File: config.mk
export PLATFORM = ihp-sg13g2
export DESIGN_NAME = div_unit
export DESIGN_NICKNAME = d
export VERILOG_FILES = /design/src/rtl/div_unit_pkg.sv /design/src/rtl/div_unit.sv
export SDC_FILE = /design/constraint.sdc
export NUM_CORES = 1
export LEC_CHECK = 0
export ABC_AREA = 1
export BUFFER_PORTS_ARGS = -buffer_cell sg13g2_buf_2
export CORE_ASPECT_RATIO = 1.5
export CORE_MARGIN = 20
export CORE_UTILIZATION = 35
export CTS_BUF_LIST = sg13g2_buf_8
export DETAILED_ROUTE_END_ITERATION = 10
export PLACE_DENSITY = 0.49
export SYNTH_ARGS = -nofsm -noshare
export SYNTH_HDL_FRONTEND = slang
export SYNTH_SLANG_ARGS = --single-unit
File: constraint.sdc
create_clock -name clk -period 6.02 [get_ports clk]
set_clock_uncertainty 0.05 [all_clocks]
set_input_delay 0 -clock clk [delete_from_list [all_inputs] [get_ports clk]]
set_output_delay 0 -clock clk [all_outputs]
set_load 0.1 [all_outputs]
File: src/rtl/div_unit_pkg.sv
// Shared widths, state encoding and sign helper for the iterative divider.
// Imported by div_unit; holds no logic of its own.
package div_unit_pkg;

  localparam int DataBus = 32;
  localparam int DWord   = 64;

  typedef enum logic [1:0] {
    DIV_IDLE = 2'b00,
    DIV_CALC = 2'b01,
    DIV_DONE = 2'b10
  } div_state_e;

  function automatic logic [DataBus-1:0] neg_if(input logic c, input logic [DataBus-1:0] x);
    return c ? (~x + 32'd1) : x;
  endfunction

endpackage

File: src/rtl/div_unit.sv
// Restoring radix-2 DIV/DIVU: 33 cycles accept->ready (1 cycle for divide by zero).
// No output backpressure; holds the pipeline through stallreq and drops it in the ready cycle.
module div_unit
  import div_unit_pkg::*;
(
  input  logic               clk,
  input  logic               rst,
  input  logic               start,
  input  logic               signed_op,
  input  logic [DataBus-1:0] opr1,
  input  logic [DataBus-1:0] opr2,
  input  logic               cancel,
  output logic [DWord-1:0]   divres,
  output logic               ready,
  output logic               stallreq
);

  div_state_e         state_q, state_d;
  logic [4:0]         cnt_q;
  logic [DataBus:0]   rem_q;
  logic [DataBus-1:0] dq_q;
  logic [DataBus-1:0] dsr_q;
  logic               sop_q, s1_q, s2_q;
  logic [DWord-1:0]   divres_q;

  logic               accept;
  logic               last;
  logic [DataBus+1:0] trial;
  logic               qbit;
  logic [DataBus:0]   rem_nxt;
  logic [DataBus-1:0] quo_nxt;

  assign accept = (state_q == DIV_IDLE) & start & ~cancel;
  assign last   = (cnt_q == 5'd31);

  // Dividend bits leave dq_q at the top while quotient bits enter at the bottom.
  assign trial   = {rem_q, dq_q[DataBus-1]} - {2'b00, dsr_q};
  assign qbit    = ~trial[DataBus+1];
  assign rem_nxt = qbit ? trial[DataBus:0] : {rem_q[DataBus-1:0], dq_q[DataBus-1]};
  assign quo_nxt = {dq_q[DataBus-2:0], qbit};

  always_comb begin
    state_d = state_q;
    case (state_q)
      DIV_IDLE: if (accept) state_d = (opr2 == '0) ? DIV_DONE : DIV_CALC;
      DIV_CALC: if (last) state_d = DIV_DONE;
      DIV_DONE: state_d = DIV_IDLE;
      default:  state_d = DIV_IDLE;
    endcase
    if (cancel) state_d = DIV_IDLE;
  end

  always_ff @(posedge clk) begin
    if (rst) begin
      state_q  <= DIV_IDLE;
      cnt_q    <= '0;
      rem_q    <= '0;
      dq_q     <= '0;
      dsr_q    <= '0;
      sop_q    <= 1'b0;
      s1_q     <= 1'b0;
      s2_q     <= 1'b0;
      divres_q <= '0;
    end else begin
      state_q <= state_d;
      if (accept) begin
        sop_q <= signed_op;
        s1_q  <= opr1[DataBus-1];
        s2_q  <= opr2[DataBus-1];
        dq_q  <= neg_if(signed_op & opr1[DataBus-1], opr1);
        dsr_q <= neg_if(signed_op & opr2[DataBus-1], opr2);
        rem_q <= '0;
        cnt_q <= '0;
        if (opr2 == '0) divres_q <= {opr1, {DataBus{1'b1}}};
      end else if ((state_q == DIV_CALC) && !cancel) begin
        rem_q <= rem_nxt;
        dq_q  <= quo_nxt;
        cnt_q <= cnt_q + 5'd1;
        // Remainder follows the dividend sign; quotient negates when signs differ.
        if (last)
          divres_q <= {neg_if(sop_q & s1_q, rem_nxt[DataBus-1:0]),
                       neg_if(sop_q & (s1_q ^ s2_q), quo_nxt)};
      end
    end
  end

  assign divres   = divres_q;
  assign ready    = (state_q == DIV_DONE) & ~cancel & ~rst;
  assign stallreq = start & (state_q != DIV_DONE);

endmodule

File: ihp-sg13g2_excerpts/config.mk
# From ihp-sg13g2/config.mk (excerpt)
# The design's config.mk overrides what is set with ?=.
export DONT_USE_CELLS += \
sg13g2_lgcp_1 \
sg13g2_sighold \
sg13g2_slgcp_1 \
sg13g2_dfrbp_2
export IO_PLACER_V ?= Metal2
export IO_PLACER_H ?= Metal3
export CORE_MARGIN ?= 17.5
export PLACE_DENSITY ?= 0.65
export MIN_ROUTING_LAYER    ?= Metal2
export MAX_ROUTING_LAYER    ?= Metal5
File: ihp-sg13g2_excerpts/tech.lef
# From ihp-sg13g2/lef/sg13g2_tech.lef (excerpt)
LAYER Metal2
  TYPE ROUTING ;
  DIRECTION VERTICAL ;
  PITCH 0.48 ;
  WIDTH 0.20 ;
END Metal2
LAYER Metal3
  TYPE ROUTING ;
  DIRECTION HORIZONTAL ;
  PITCH 0.42 ;
  WIDTH 0.20 ;
END Metal3
LAYER Metal4
  TYPE ROUTING ;
  DIRECTION VERTICAL ;
  PITCH 0.48 ;
  WIDTH 0.20 ;
END Metal4
LAYER Metal5
  TYPE ROUTING ;
  DIRECTION HORIZONTAL ;
  PITCH 0.42 ;
  WIDTH 0.20 ;
END Metal5
# From ihp-sg13g2/lef/sg13g2_stdcell.lef (excerpt)
SITE CoreSite
  CLASS CORE ;
  SIZE 0.48 BY 3.78 ;
END CoreSite
File: ihp-sg13g2_excerpts/setRC.tcl
# From ihp-sg13g2/setRC.tcl (excerpt)
# Resistance in kohm and capacitance in pF, per um of wire. Final timing uses extracted values instead.
set_layer_rc -layer Metal2 -resistance 2.53519E-03 -capacitance 1.69121E-04
set_layer_rc -layer Metal3 -resistance 1.54329E-03 -capacitance 1.82832E-04
set_layer_rc -layer Metal4 -resistance 6.31424E-04 -capacitance 1.66454E-04
set_layer_rc -layer Metal5 -resistance 6.84051E-04 -capacitance 8.57431E-05
set_wire_rc -signal -resistance 2.07259E-03 -capacitance 1.73072E-04
set_wire_rc -clock -resistance 2.48603E-03 -capacitance 1.44812E-04
File: ihp-sg13g2_excerpts/cells.lib
/* Excerpt of the cell library that the flow read, with its values unchanged. Cells: for some kinds
   of gate, the type with the most instances after synthesis (run 1). It also covers part of the
   worst setup path after synthesis (run 1). Some of that path's arcs have their delay table, with
   only the index points near the path's slews and loads. Other cells, attributes and tables are
   omitted. */
/* ihp-sg13g2/lib/sg13g2_stdcell_typ_1p20V_25C.lib */
library (sg13g2_stdcell_typ_1p20V_25C) {
  delay_model : table_lookup;
  capacitive_load_unit (1,pf);
  leakage_power_unit : "1pW";
  time_unit : "1ns";
  voltage_unit : "1V";
  nom_temperature : 25;
  nom_voltage : 1.2;
  operating_conditions (sg13g2_stdcell_typ_1p20V_25C) {
    process : 1;
    temperature : 25;
    voltage : 1.2;
  }
  lu_table_template (TIMING_DELAY_7x7ds1) {
    variable_1 : input_net_transition;
    variable_2 : total_output_net_capacitance;
  }
  cell (sg13g2_a21oi_1) {
    area : 9.072;
    cell_leakage_power : 114.477;
    pin (Y) {
      direction : "output";
      function : "!((A1*A2)+B1)";
    }
    pin (A1) {
      direction : "input";
      capacitance : 0.00301392;
    }
    pin (A2) {
      direction : "input";
      capacitance : 0.00304949;
    }
    pin (B1) {
      direction : "input";
      capacitance : 0.00287829;
    }
  }
  cell (sg13g2_nand2_1) {
    area : 7.2576;
    cell_leakage_power : 81.2456;
    pin (Y) {
      direction : "output";
      function : "!(A*B)";
    }
    pin (A) {
      direction : "input";
      capacitance : 0.00288593;
    }
    pin (B) {
      direction : "input";
      capacitance : 0.00297812;
    }
  }
  cell (sg13g2_nand2_2) {
    area : 10.8864;
    pin (Y) {
      direction : "output";
      function : "!(A*B)";
      timing () {
        related_pin : "A";
        timing_sense : negative_unate;
        timing_type : combinational;
        cell_fall (TIMING_DELAY_7x7ds1) {
          index_1 ("0.0186, 0.0966, 0.174");
          index_2 ("0.001, 0.0468");
          values ( \
            "0.027759, 0.128487", \
            "0.0486642, 0.169885", \
            "0.0604594, 0.205843" \
          );
        }
      }
    }
    pin (A) {
      direction : "input";
      capacitance : 0.00559162;
    }
    pin (B) {
      direction : "input";
      capacitance : 0.00571313;
    }
  }
  cell (sg13g2_nor2_1) {
    area : 7.2576;
    cell_leakage_power : 82.9235;
    pin (Y) {
      direction : "output";
      function : "!(A+B)";
      timing () {
        related_pin : "B";
        timing_sense : negative_unate;
        timing_type : combinational;
        cell_rise (TIMING_DELAY_7x7ds1) {
          index_1 ("0.0186, 0.0966");
          index_2 ("0.001, 0.0234");
          values ( \
            "0.0354437, 0.167884", \
            "0.0583183, 0.203188" \
          );
        }
      }
    }
    pin (A) {
      direction : "input";
      capacitance : 0.00304068;
    }
    pin (B) {
      direction : "input";
      capacitance : 0.00291906;
    }
  }
  cell (sg13g2_o21ai_1) {
    area : 9.072;
    cell_leakage_power : 126.64;
    pin (Y) {
      direction : "output";
      function : "!((A1+A2)*B1)";
      timing () {
        related_pin : "A2";
        timing_sense : negative_unate;
        timing_type : combinational;
        cell_rise (TIMING_DELAY_7x7ds1) {
          index_1 ("0.0186, 0.0966");
          index_2 ("0.001, 0.0234, 0.039");
          values ( \
            "0.0584838, 0.216364, 0.323736", \
            "0.0878974, 0.251992, 0.359716" \
          );
        }
      }
    }
    pin (A1) {
      direction : "input";
      capacitance : 0.00337155;
    }
    pin (A2) {
      direction : "input";
      capacitance : 0.0033406;
    }
    pin (B1) {
      direction : "input";
      capacitance : 0.00320963;
    }
  }
  cell (sg13g2_xnor2_1) {
    area : 14.5152;
    pin (Y) {
      direction : "output";
      function : "!(A^B)";
      timing () {
        related_pin : "B";
        timing_sense : non_unate;
        timing_type : combinational;
        cell_fall (TIMING_DELAY_7x7ds1) {
          index_1 ("0.0186, 0.0966, 0.174");
          index_2 ("0.001, 0.0234, 0.039");
          values ( \
            "0.0417193, 0.137047, 0.201079", \
            "0.0675306, 0.173567, 0.238452", \
            "0.0833229, 0.204682, 0.272579" \
          );
        }
      }
    }
    pin (A) {
      direction : "input";
      capacitance : 0.00562179;
    }
    pin (B) {
      direction : "input";
      capacitance : 0.00508831;
    }
  }
}
== The excerpt's cells in the synthesized netlist (run 1) ==
{| class="wikitable"
|+ Instances and area
! cell type !! count !! area of all instances (um^2)
|-
| o21ai_1 || 277 || 2512.9
|-
| a21oi_1 || 233 || 2113.8
|-
| nor2_1 || 184 || 1335.4
|-
| nand2_1 || 181 || 1313.6
|-
| xnor2_1 || 49 || 711.2
|-
| nand2_2 || 29 || 315.7
|-
| other types (27) || 696 || 12889.3
|-
| total || 1649 || 21192.0
|}

== Cell delays on the worst setup path before layout (run 1) ==
No wires, ideal clock.

* Path type: reg-to-reg
* Launch clock arrival: 0.0000 ns

{| class="wikitable"
|+ Arcs
! cell type !! arc !! edge in and out !! input slew (ns) !! fanout !! load capacitance (pF) !! cell delay (ns)
|-
| dfrbpq_1 || CLK to Q || rise to fall || 0.0000 || 3 || 0.0167 || 0.1838
|-
| inv_4 || A to Y || fall to rise || 0.0596 || 2 || 0.0087 || 0.0312
|-
| nor2_2 || B to Y || rise to fall || 0.0241 || 2 || 0.0090 || 0.0315
|-
| o21ai_1 || A1 to Y || fall to rise || 0.0347 || 2 || 0.0109 || 0.1424
|-
| nand2_2 || A to Y || rise to fall || 0.1432 || 1 || 0.0055 || 0.0691
|-
| nand2_2 || A to Y || fall to rise || 0.0502 || 2 || 0.0109 || 0.0444
|-
| nand2_2 || A to Y || rise to fall || 0.0412 || 2 || 0.0083 || 0.0509
|-
| nand2_2 || A to Y || fall to rise || 0.0410 || 2 || 0.0059 || 0.0336
|-
| nand3_1 || A to Y || rise to fall || 0.0274 || 2 || 0.0077 || 0.0882
|-
| nand2_2 || A to Y || fall to rise || 0.0889 || 2 || 0.0056 || 0.0460
|-
| nand3_1 || A to Y || rise to fall || 0.0356 || 2 || 0.0082 || 0.0943
|-
| nand2_2 || A to Y || fall to rise || 0.0966 || 2 || 0.0056 || 0.0481
|-
| [29 not listed] || -- || -- || -- || -- || -- || --
|-
| nor2_1 || B to Y || fall to rise || 0.0431 || 2 || 0.0087 || 0.0894
|-
| nand2_2 || A to Y || rise to fall || 0.0927 || 2 || 0.0083 || 0.0668
|-
| nor2_2 || B to Y || fall to rise || 0.0499 || 3 || 0.0091 || 0.0658
|-
| nand3b_1 || B to Y || rise to fall || 0.0601 || 2 || 0.0057 || 0.0989
|-
| nor2b_1 || A to Y || fall to rise || 0.0776 || 4 || 0.0143 || 0.1371
|-
| nand2_2 || A to Y || rise to fall || 0.1407 || 2 || 0.0060 || 0.0700
|-
| o21ai_1 || A2 to Y || fall to rise || 0.0511 || 3 || 0.0141 || 0.1645
|-
| o21ai_1 || B1 to Y || rise to fall || 0.1749 || 3 || 0.0081 || 0.1057
|-
| nor2b_1 || A to Y || fall to rise || 0.0842 || 1 || 0.0051 || 0.0809
|-
| xnor2_1 || B to Y || rise to fall || 0.0724 || 1 || 0.0028 || 0.0679
|-
| nor3_1 || C to Y || fall to rise || 0.0410 || 1 || 0.0030 || 0.0801
|-
| nor2_1 || B to Y || rise to fall || 0.0806 || 1 || 0.0014 || 0.0402
|}

* Arrival: 4.0388 ns
* Required time: 5.8480 ns
* Path slack: 1.8092 ns

==> qor.txt, run 1 <==
Status: complete, but fails checks
Failing checks: fanout limit
Core Util, Final: 44.4%
Clock latency on the worst-skew pair: 330 ps
Hold path cells: 4
YS warnings: 1
Number of diodes: 0
Fin crit period: 5380 ps
Starting DRC count in detailed routing: 507
Chip height: 341 um
Clk slew on worst S/H paths: 30 ps
Rel. slew slack: 82.3%
Crit start category: flop
Share of the synthesized area in the top cell type: 39.5%
Overall routed net length: 51000 um
Top delay family on crit path: simple AND/OR/NAND/NOR gates
Tcrit/Tclk final: 89.4%
Placed Instance Area: 23700 um^2
Mapped Cells: 1649
Worst path required time: 6170 ps
Die width: 241 um
Count leader, synth: o21ai_1
CTS max path bufs: 3
Gate power share: 15.4%
Share of the yosys chip area belonging to registers: 39.5%
Layout Nets: 2207
Max-cap viol count: 0
Vias in the first global route: 12000
Internal: 2.37 mW
Tap cells: 0
Gpl congestion: 0.498
CTS tree: built
Largest net degree at the start of global routing: 17
Clock sinks: 171
Fraction of layout cells with a size suffix above 1: 10.5%
Htree depth: 5
Mean number of vias per cell: 5.51
Leak pwr: 2190 nW
Synth top area cells: dfrbpq_1 (40%), o21ai_1 (12%), a21oi_1 (10%)
Fill cells: 3842
Dpl hpwl: 41100 um
Top Ports: 135
DRT Pass-1 Iters: 5
Critical path fanouts, max: 8
Remaining global-route overflow: 0
Worst vdd ir: 4.47 mV
Power share of the clock group: 31.9%
CP Depth: 52
Core Rows: 79
Hold_ws: 215 ps
Inst Count DP: 1982
Switching power: 0.660 mW
Initial antenna violation count: 0
Synth unique cells: 33
Sequential power share: 52.7%
WL/cell: 23.7 um
Finish-stage setup viols: 0
Starting Density: 35.4%
Main flop type after synthesis: dfrbpq_1
Seq cells post-synth: 171
Slowest cell on crit path: nand4_1
Worst min path class: in2reg
Clk root buf: buf_8
Crit path capture type: flop
Final non-filler cell total: 2147
Final hold viol count: 0
Worst-Margin Slew: 444 ps
Crit-path max cell delay: 220 ps
TNS Setup: 0 ps
First-pass GRT wire length: 78000 um
Num CTS Buffers: 49
RSZ-0062 raised after global routing: no
PortBufs: 134
Syn avg cell area: 12.9 um^2
Vias: 11800
Crit path kind: reg2reg
Reg2reg setup slack: 640 ps
Placeable core area: 59900 um^2
Crit path buf inv count: 5
Achievable Freq: 186 MHz
Final ANT Viol Nets: 0
Leading area contributor after synthesis: dfrbpq_1
Mapped cell area: 21200 um^2
Final instance area: 26600 um^2
# DRC: 0
Pins over their fanout limit: 1
Power per cell area: 114 nW/um^2
Final-report max-slew violation count: 0
Most frequent CP cell: nand2_2
Switching portion of total power: 21.8%
Top post-synthesis cells by count: o21ai_1 (277), a21oi_1 (233), nor2_1 (184)
Area of the die: 82200 um^2
Worst reg2reg path depth: 52
Overall Global Routing Usage: 8.18%
Layout Area Growth over Synthesis: 25.6%
Worst Path Arrival: 5530 ps
## cell families (layout without fill, tap and decap cells)
kind of cell | Yosys count | after routing | synth area share, %
xor gates and xnor gates | 75 | 75 | 5.14
other | 1 | 171 | 0.0342
DFF | 171 | 171 | 39.5
buffers and inverters | 249 | 577 | 7.93
and+or+nand+nor | 625 | 625 | 24.5
AOI/OAI and AO/OA | 528 | 528 | 22.9
## power by group through the flow
stage	clock (mW)	sequential, mW	combinational (mW)
5_1_grt	1.04	1.60	0.524
2_1_floorplan	0	1.60	0.306
3_3_place_gp	0	1.61	0.417
4_1_cts	0.985	1.60	0.467
6_report	0.966	1.60	0.465
3_5_place_dp	0	1.61	0.420
## timing repair
item | 4_1_cts | 5_1_grt
setup endpoints to repair | 0 | 3
resized for setup | 0 | 0
hold buffers | 103 | 0
setup buffers | 0 | 2
endpoints found under the hold margin | 100 | 0
## through the flow
stage / total power, mW / worst slack [ps]
after CTS: 3.05 / 495
after global routing: 3.16 / 17.1
after detailed placement: 2.03 / 507
final: 3.03 / 640
after global placement: 2.03 / 660
after floorplan: 1.91 / 1810
## layout make-up
class	count	area, um^2	share of cell area [%]
inverters	157	865	3.25
multi-input cells	1228	11100	41.8
clock buffers	49	1160	4.34
flip-flops and latches	171	8380	31.5
clock inverters	11	59.9	0.225
tie cells	171	1240	4.66
repair buffers	360	3790	14.2
## tightest hold or removal path: stages
cell,delay (ps)
dlygate4sd3_1,340
buf_2,80
xnor2_1,80
a21oi_1,50
## layer usage
metal | up-vias | GRT usage, % | wire (um)
Metal4 | 0 | 0.0998 | 1450
Metal2 | 5207 | 20.5 | 27600
Metal3 | 202 | 12.9 | 22000
Metal1 | 6422 | - | -
Metal5 | - | 0 | 0
## cells in the final DEF (no fill, tap or decap)
| cell type | synthesis | layout |
|---|---|---|
| inv_2 | 3 | 3 |
| dfrbpq_1 | 171 | 171 |
| nor2_1 | 184 | 184 |
| nor2b_2 | 1 | 1 |
| nor2_2 | 4 | 4 |
| xnor2_1 | 49 | 49 |
| nand3_1 | 69 | 69 |
| nand2_1 | 181 | 181 |
| nand4_1 | 6 | 6 |
| buf_2 | 1 | 135 |
| a22oi_1 | 4 | 4 |
| nor3_2 | 3 | 3 |
| a21oi_1 | 233 | 233 |
| and3_1 | 2 | 2 |
| nand3b_1 | 17 | 17 |
| or4_1 | 1 | 1 |
| buf_1 | 81 | 122 |
| and2_1 | 18 | 18 |
| xor2_1 | 26 | 26 |
| buf_8 | 8 | 49 |
| nor4_1 | 2 | 2 |
| nand2_2 | 29 | 29 |
| nor2b_1 | 33 | 33 |
| inv_1 | 153 | 164 |
| o21ai_1 | 277 | 277 |
| inv_4 | 1 | 1 |
| tiehi | 1 | 171 |
| dlygate4sd3_1 | 0 | 103 |
| nand2b_1 | 35 | 35 |
| nor3_1 | 38 | 38 |
| nand2b_2 | 1 | 1 |
| or3_1 | 1 | 1 |
| a21o_1 | 14 | 14 |
## worst paths after layout
path / end / from
max: divres[61]$_SDFFE_PP0P_ / dsr_q[0]$_SDFFE_PP0P_
min: dsr_q[26]$_SDFFE_PP0P_ / opr2[26]
max reg2reg: divres[61]$_SDFFE_PP0P_ / dsr_q[0]$_SDFFE_PP0P_
min reg2reg: cnt_q[4]$_SDFFE_PP0P_ / cnt_q[4]$_SDFFE_PP0P_
## flip-flops by register name (all words and copies together) (netlist names)
register  cells
state_q       2
s2_q          1
cnt_q         5
divres       64
sop_q         1
dsr_q        32
s1_q          1
dq_q         32
rem_q        33
Note: power is estimated with default switching activity, not from simulation.
==> run 2, diff against run 1 <==
- CORE_UTILIZATION: 35 -> 55
- PLACE_DENSITY: 0.49 -> 0.73
- clock period: 6.02 -> 6.8 ns (I/O delays scaled with it)
==> qor.txt, run 2 (same netlist as run 1, synthesis figures left out) <==
Status: complete, but fails checks
Failing checks: fanout limit
Crit-path max cell delay: 220 ps (about the same)
FF-to-FF End: divres[31]$_SDFFE_PP0P_
DRT Pass-1 Iters: 5 (unchanged)
Post-Place Setup Slack: 1560 ps (+1060 ps)
PortBufs: 134 (unchanged)
Final-report max-slew violation count: 0 (unchanged)
Gpl congestion: 0.519 (+4.2%)
Worst vdd ir: 1.77 mV (-60%)
Slowest cell on crit path: nor4_1
Worst reg2reg path depth: 53 (+1.9%)
Starting DRC count in detailed routing: 769 (+52%)
Fraction of layout cells with a size suffix above 1: 10.6% (+0.097 points)
Num CTS Buffers: 49 (unchanged)
Die width: 200 um (-17%)
Max-cap viol count: 0 (unchanged)
Area of the die: 56200 um^2 (-32%)
Chip height: 280 um (-18%)
Top Ports: 135 (unchanged)
Crit path capture type: flop
Initial antenna violation count: 0 (unchanged)
Core Util, Final: 69.9% (+26 points)
Pins over their fanout limit: 1 (unchanged)
Reg2reg setup slack: 1490 ps (+850 ps)
Core Rows: 62 (-22%)
Dpl hpwl: 37100 um (-9.6%)
Htree depth: 5 (unchanged)
WL/cell: 22.4 um (-5.5%)
Achievable Freq: 188 MHz (+1.3%)
Most frequent CP cell: nand2_2
Remaining global-route overflow: 0 (unchanged)
Tcrit/Tclk final: 78.1% (-11 points)
Overall routed net length: 47500 um (-6.8%)
Max reg flops: 64 (unchanged)
Crit start category: flop
Fin crit period: 5310 ps (-67.1 ps)
Worst-Margin Slew: 492 ps (+48.3 ps)
CTS max path bufs: 3 (unchanged)
First-pass GRT wire length: 73800 um (-5.4%)
Critical path fanouts, max: 8 (unchanged)
Crit path kind: reg2reg
Clock sinks: 171 (unchanged)
# DRC: 0 (unchanged)
Post-CTS setup buffers: 0 (unchanged)
Overall Power: 2.66 mW (-12%)
Finish-stage setup viols: 0 (unchanged)
TNS Setup: 0 ps (unchanged)
Worst min path class: in2reg
Commonest non-fill, non-tap cell in the layout: o21ai_1
Rel. slew slack: 80.4% (-1.9 points)
Layout Nets: 2178 (-1.3%)
Worst Path Arrival: 5450 ps (-80 ps)
Overall Global Routing Usage: 11.1% (+2.9 points)
Worst path required time: 6940 ps (+770 ps)
RSZ-0062 raised after global routing: no
Most frequent cells in the layout: o21ai_1 (277), a21oi_1 (233), nor2_1 (184)
Reg-to-reg critical path startpoint: dsr_q[0]$_SDFFE_PP0P_
Starting Density: 56.6% (+21 points)
Layout Area Growth over Synthesis: 23.6%
Mean number of vias per cell: 5.75 (+4.3%)
Vias: 12200 (+2.9%)
Placeable core area: 37500 um^2 (-37%)
Hold_ws: 228 ps (+12.3 ps)
Clk root buf: buf_8
Number of diodes: 0 (unchanged)
Largest net degree at the start of global routing: 17 (unchanged)
Leak pwr: 833 nW (-62%)
Clk slew on worst S/H paths: 30 ps (about the same)
Tap cells: 0 (unchanged)
Clock latency on the worst-skew pair: 310 ps (-20 ps)
Crit path capture: divres[31]$_SDFFE_PP0P_
Vias in the first global route: 11700 (-2.4%)
Crit. Startpoint: dsr_q[0]$_SDFFE_PP0P_
Fin worst setup slack: 1490 ps (+847 ps)
Final hold viol count: 0 (unchanged)
Final ANT Viol Nets: 0 (unchanged)
Power per cell area: 101 nW/um^2 (-11%)
CTS tree: built
==> run 2: changes by cell type in the layout (fill, tap and decap cells not counted), sizes merged <==
cell,previous run,this run
buf,306,300
dlygate4sd3,103,80
==> run 2: timing repair <==
action                     CTS  global route
hold buffers                80             0
hold endpoints to repair   105             0
setup endpoints to repair    0             0
resized for setup            0             0
==> run 2: worst min path at each step <==
stage | to | startpoint | slack [ps] | depth (start not counted)
floorplan | s2_q$_SDFFE_PP0P_ | opr2[31] | 60 | 2
global placement | s2_q$_SDFFE_PP0P_ | opr2[31] | 160 | 3
detailed placement | dsr_q[7]$_SDFFE_PP0P_ | opr2[7] | 170 | 3
CTS | dsr_q[8]$_SDFFE_PP0P_ | opr2[8] | 200 | 4
global route | dsr_q[8]$_SDFFE_PP0P_ | opr2[8] | 210 | 4
finish | dsr_q[8]$_SDFFE_PP0P_ | opr2[8] | 230 | 4
==> run 2: routing by layer <==
metal,GRT usage (%),vias to the layer above,wire length (um)
Metal3,16.1,425,19500
Metal2,29.6,5392,25400
Metal1,-,6355,-
Metal4,0.299,4,2640
Metal5,0,-,27
==> run 2: where the power goes <==
group / internal, mW / switching [mW] / total (mW)
combinational: 0.155 / 0.246 / 0.401
sequential: 1.40 / 0.0173 / 1.41
clock: 0.532 / 0.308 / 0.840
total: 2.09 / 0.571 / 2.66
==> run 2: worst max-delay path, delay by kind of cell (launching register included) <==
kind / cells / cell delay, ps
buf+inv: 2 / 200
simple gates: 47 / 4120
xor+xnor: 1 / 70
compound gates: 3 / 510
flops: 1 / 210
==> run 2: stage by stage <==
stage | std cells | cell area (um^2)
after floorplan | 1819 | 22400
after global placement | 1978 | 23700
after detailed placement | 1978 | 23700
after CTS | 2118 | 26200
after global routing | 2118 | 26200
final | 2118 | 26200
==> run 2: area by class of cell <==
class	instances	area, um^2
fill	1978	11300
tie	171	1240
inverter	157	865
sequential	171	8380
clock inverter	11	59.9
clock buffer	49	1160
multi-input combinational	1228	11100
timing repair buffer	331	3370
==> run 3, diff against run 2 <==
- ABC_AREA: 1 -> 0
- PLACE_DENSITY: 0.73 -> 0.72
- clock period: 6.8 -> 5.6 ns (I/O delays scaled with it)
==> qor.txt, run 3 <==
Rel. slew slack: 79.3% (-1.1 points)
Fin crit period: 4110 ps (-1200 ps)
Final-report max-slew violation count: 0 (unchanged)
CTS max path bufs: 3 (unchanged)
Fill cells: 2574 (+30%)
Core Rows: 69 (+11%)
Mapped cell area: 26000 um^2 (+23%)
Main flop type after synthesis: dfrbpq_1
DRT Pass-1 Iters: 5 (unchanged)
Share of the yosys chip area belonging to registers: 32.2% (-7.3 points)
Max-cap viol count: 0 (unchanged)
Htree depth: 5 (unchanged)
Critical path fanouts, max: 8 (unchanged)
Status: complete, but fails checks
Chip height: 306 um (+9.2%)
Num CTS Buffers: 49 (unchanged)
TNS Setup: 0 ps (unchanged)
Clock sinks: 171 (unchanged)
WL/cell: 24.3 um (+8.5%)
Worst Path Arrival: 4230 ps (-1220 ps)
# DRC: 0 (unchanged)
Remaining global-route overflow: 0 (unchanged)
Area of the die: 66600 um^2 (+19%)
Layout Nets: 2389 (+9.7%)
Crit path capture type: flop
Synth unique cells: 39 (+18%)
Crit path kind: reg2reg
Final hold viol count: 0 (unchanged)
Crit. Startpoint: dsr_q[27]$_SDFFE_PP0P_
Worst path required time: 5720 ps (-1220 ps)
Finish-stage setup viols: 0 (unchanged)
Starting DRC count in detailed routing: 858 (+12%)
Clk slew on worst S/H paths: 30 ps (about the same)
Sequential power share: 52.5% (-0.8 points)
Synth top area cells: dfrbpq_1 (32%), nor2_1 (7.4%), xnor2_1 (7.0%)
Leak pwr: 1160 nW (+39%)
Overall Global Routing Usage: 11.2% (+0.099 points)
CTS tree: built
Pins over their fanout limit: 1 (unchanged)
Syn avg cell area: 13.0 um^2 (+0.89%)
Max reg flops: 64 (unchanged)
Switching portion of total power: 21.9% (+0.42 points)
Mean number of vias per cell: 6.12 (+6.4%)
Clock latency on the worst-skew pair: 320 ps (about the same)
Achievable Freq: 243 MHz (+29%)
Reg-to-reg critical path startpoint: dsr_q[27]$_SDFFE_PP0P_
Mapped Cells: 2006 (+22%)
Post-route Metal2 wirelength: 30000 um (+18%)
Seq cells post-synth: 171 (unchanged)
YS warnings: 1 (unchanged)
Worst-Margin Slew: 519 ps (+27.0 ps)
Gpl congestion: 0.524 (+1.0%)
RSZ-0062 raised after global routing: no
Fraction of layout cells with a size suffix above 1: 8.97% (-1.6 points)
Starting Density: 56.3% (-0.27 points)
Worst vdd ir: 4.33 mV (+140%)
Count leader, synth: nor2_1
Number of gates resized after CTS: 0 (unchanged)
Gate power share: 16.4% (+1.3 points)
PortBufs: 134 (unchanged)
Switching power: 0.719 mW (+26%)
Failing checks: fanout limit
Crit start category: flop
Leading area contributor after synthesis: dfrbpq_1
Clk root buf: buf_8
Initial antenna violation count: 0 (unchanged)
Placeable core area: 46200 um^2 (+23%)
Worst min path class: in2reg
Internal: 2.56 mW (+23%)
Dpl hpwl: 45600 um (+23%)
Share of the synthesized area in the top cell type: 32.2% (-7.3 points)
Final ANT Viol Nets: 0 (unchanged)
Top post-synthesis cells by count: nor2_1 (266), nand2_1 (190), buf_1 (187)
Overall routed net length: 56700 um (+19%)
Overall Power: 3.28 mW (+24%)
Hold_sp: start
Vias in the first global route: 13800 (+18%)
Tcrit/Tclk final: 73.4% (-4.7 points)
Metal4 Wirelength: 3680 um (+39%)
Vias: 14200 (+17%)
Power share of the clock group: 31.1% (-0.5 points)
Tap cells: 0 (unchanged)
Layout Area Growth over Synthesis: 13.8%
Die width: 218 um (+8.6%)
Metal3 Wirelength: 23000 um (+18%)
Power per cell area: 111 nW/um^2 (+9.4%)
Top Ports: 135 (unchanged)
Most frequent cells in the layout: nor2_1 (266), nand2_1 (190), dfrbpq_1 (171), tiehi (171), a21oi_1 (157)
First-pass GRT wire length: 89500 um (+21%)
Largest net degree at the start of global routing: 17 (unchanged)
Number of diodes: 0 (unchanged)
Commonest non-fill, non-tap cell in the layout: nor2_1
-- run 3: final timing paths --
check                                               end  slack [ps]  depth (start not counted)
worst max-delay path            divres[60]$_SDFFE_PP0P_        1490                         18
worst min-delay path            divres[59]$_SDFFE_PP0P_         130                          5
worst max register to register  divres[60]$_SDFFE_PP0P_        1490                         18
worst min register to register  divres[32]$_SDFFE_PP0P_         250                          2
-- run 3: timing repair --
action / 4_1_cts / 5_1_grt
setup endpoints to repair: 0 / 0
hold endpoints to repair: 99 / 0
setup buffers: 0 / 0
hold buffers: 78 / 0
-- run 3: final cells by class --
class / count / area [um^2] / area share (%)
Clock inverter: 11 / 59.9 / 0.202
Sequential cell: 171 / 8380 / 28.3
Tie cell: 171 / 1240 / 4.19
Timing Repair Buffer: 360 / 3560 / 12.0
Multi-Input combinational cell: 1483 / 14700 / 49.8
Clock buffer: 49 / 1160 / 3.90
Inverter: 84 / 457 / 1.54
-- run 3: cell families after synthesis --
group / Yosys count / share of synthesized area, %
simple gates: 908 / 30.7
compound gates: 381 / 14.9
xor+xnor: 174 / 9.71
flops: 171 / 32.2
buf+inv: 351 / 11.1
other cells: 1 / 0.0279
mux: 20 / 1.40
-- run 3: worst max-delay path, stage by stage (launching register included) --
cell and delay, ps:
dfrbpq_1 220, buf_1 170, nand2b_2 140, nand4_1 130, nor4_1 330, nand2_1 170
nor4_1 230, a221oi_1 140, a22oi_1 210, xnor2_1 260, buf_1 190, buf_1 170
nand2_1 90, a221oi_1 230, and4_1 310, nand4_1 420, or3_1 270, and4_1 130
nor4_2 100
-- run 3: per-stage QoR --
stage	worst slack (ps)	utilization, %	hold WS, ps	std cells	instance area [um^2]
finish	1490	64.1	134	2329	29600
global route	1150	64.1	136	2329	29600
CTS	1540	64.1	109	2329	29600
detailed placement	1590	58.7	101	2191	27100
global placement	1710	58.7	103	2191	27100
floorplan	2730	-	80.8	2176	27200
-- run 3: metal layers --
layer	share of wire [%]	global-route usage (%)
Metal5	0.012	0
Metal4	6.5	0.428
Metal3	41	16.0
Metal2	53	30.1
-- run 3: power by group through the flow --
stage	Combinational (mW)	Sequential [mW]	Clock, mW
final	0.538	1.72	1.02
after CTS	0.532	1.72	1.03
after floorplan	0.436	1.71	0
after global routing	0.594	1.73	1.09
after global placement	0.481	1.74	0
after detailed placement	0.494	1.74	0
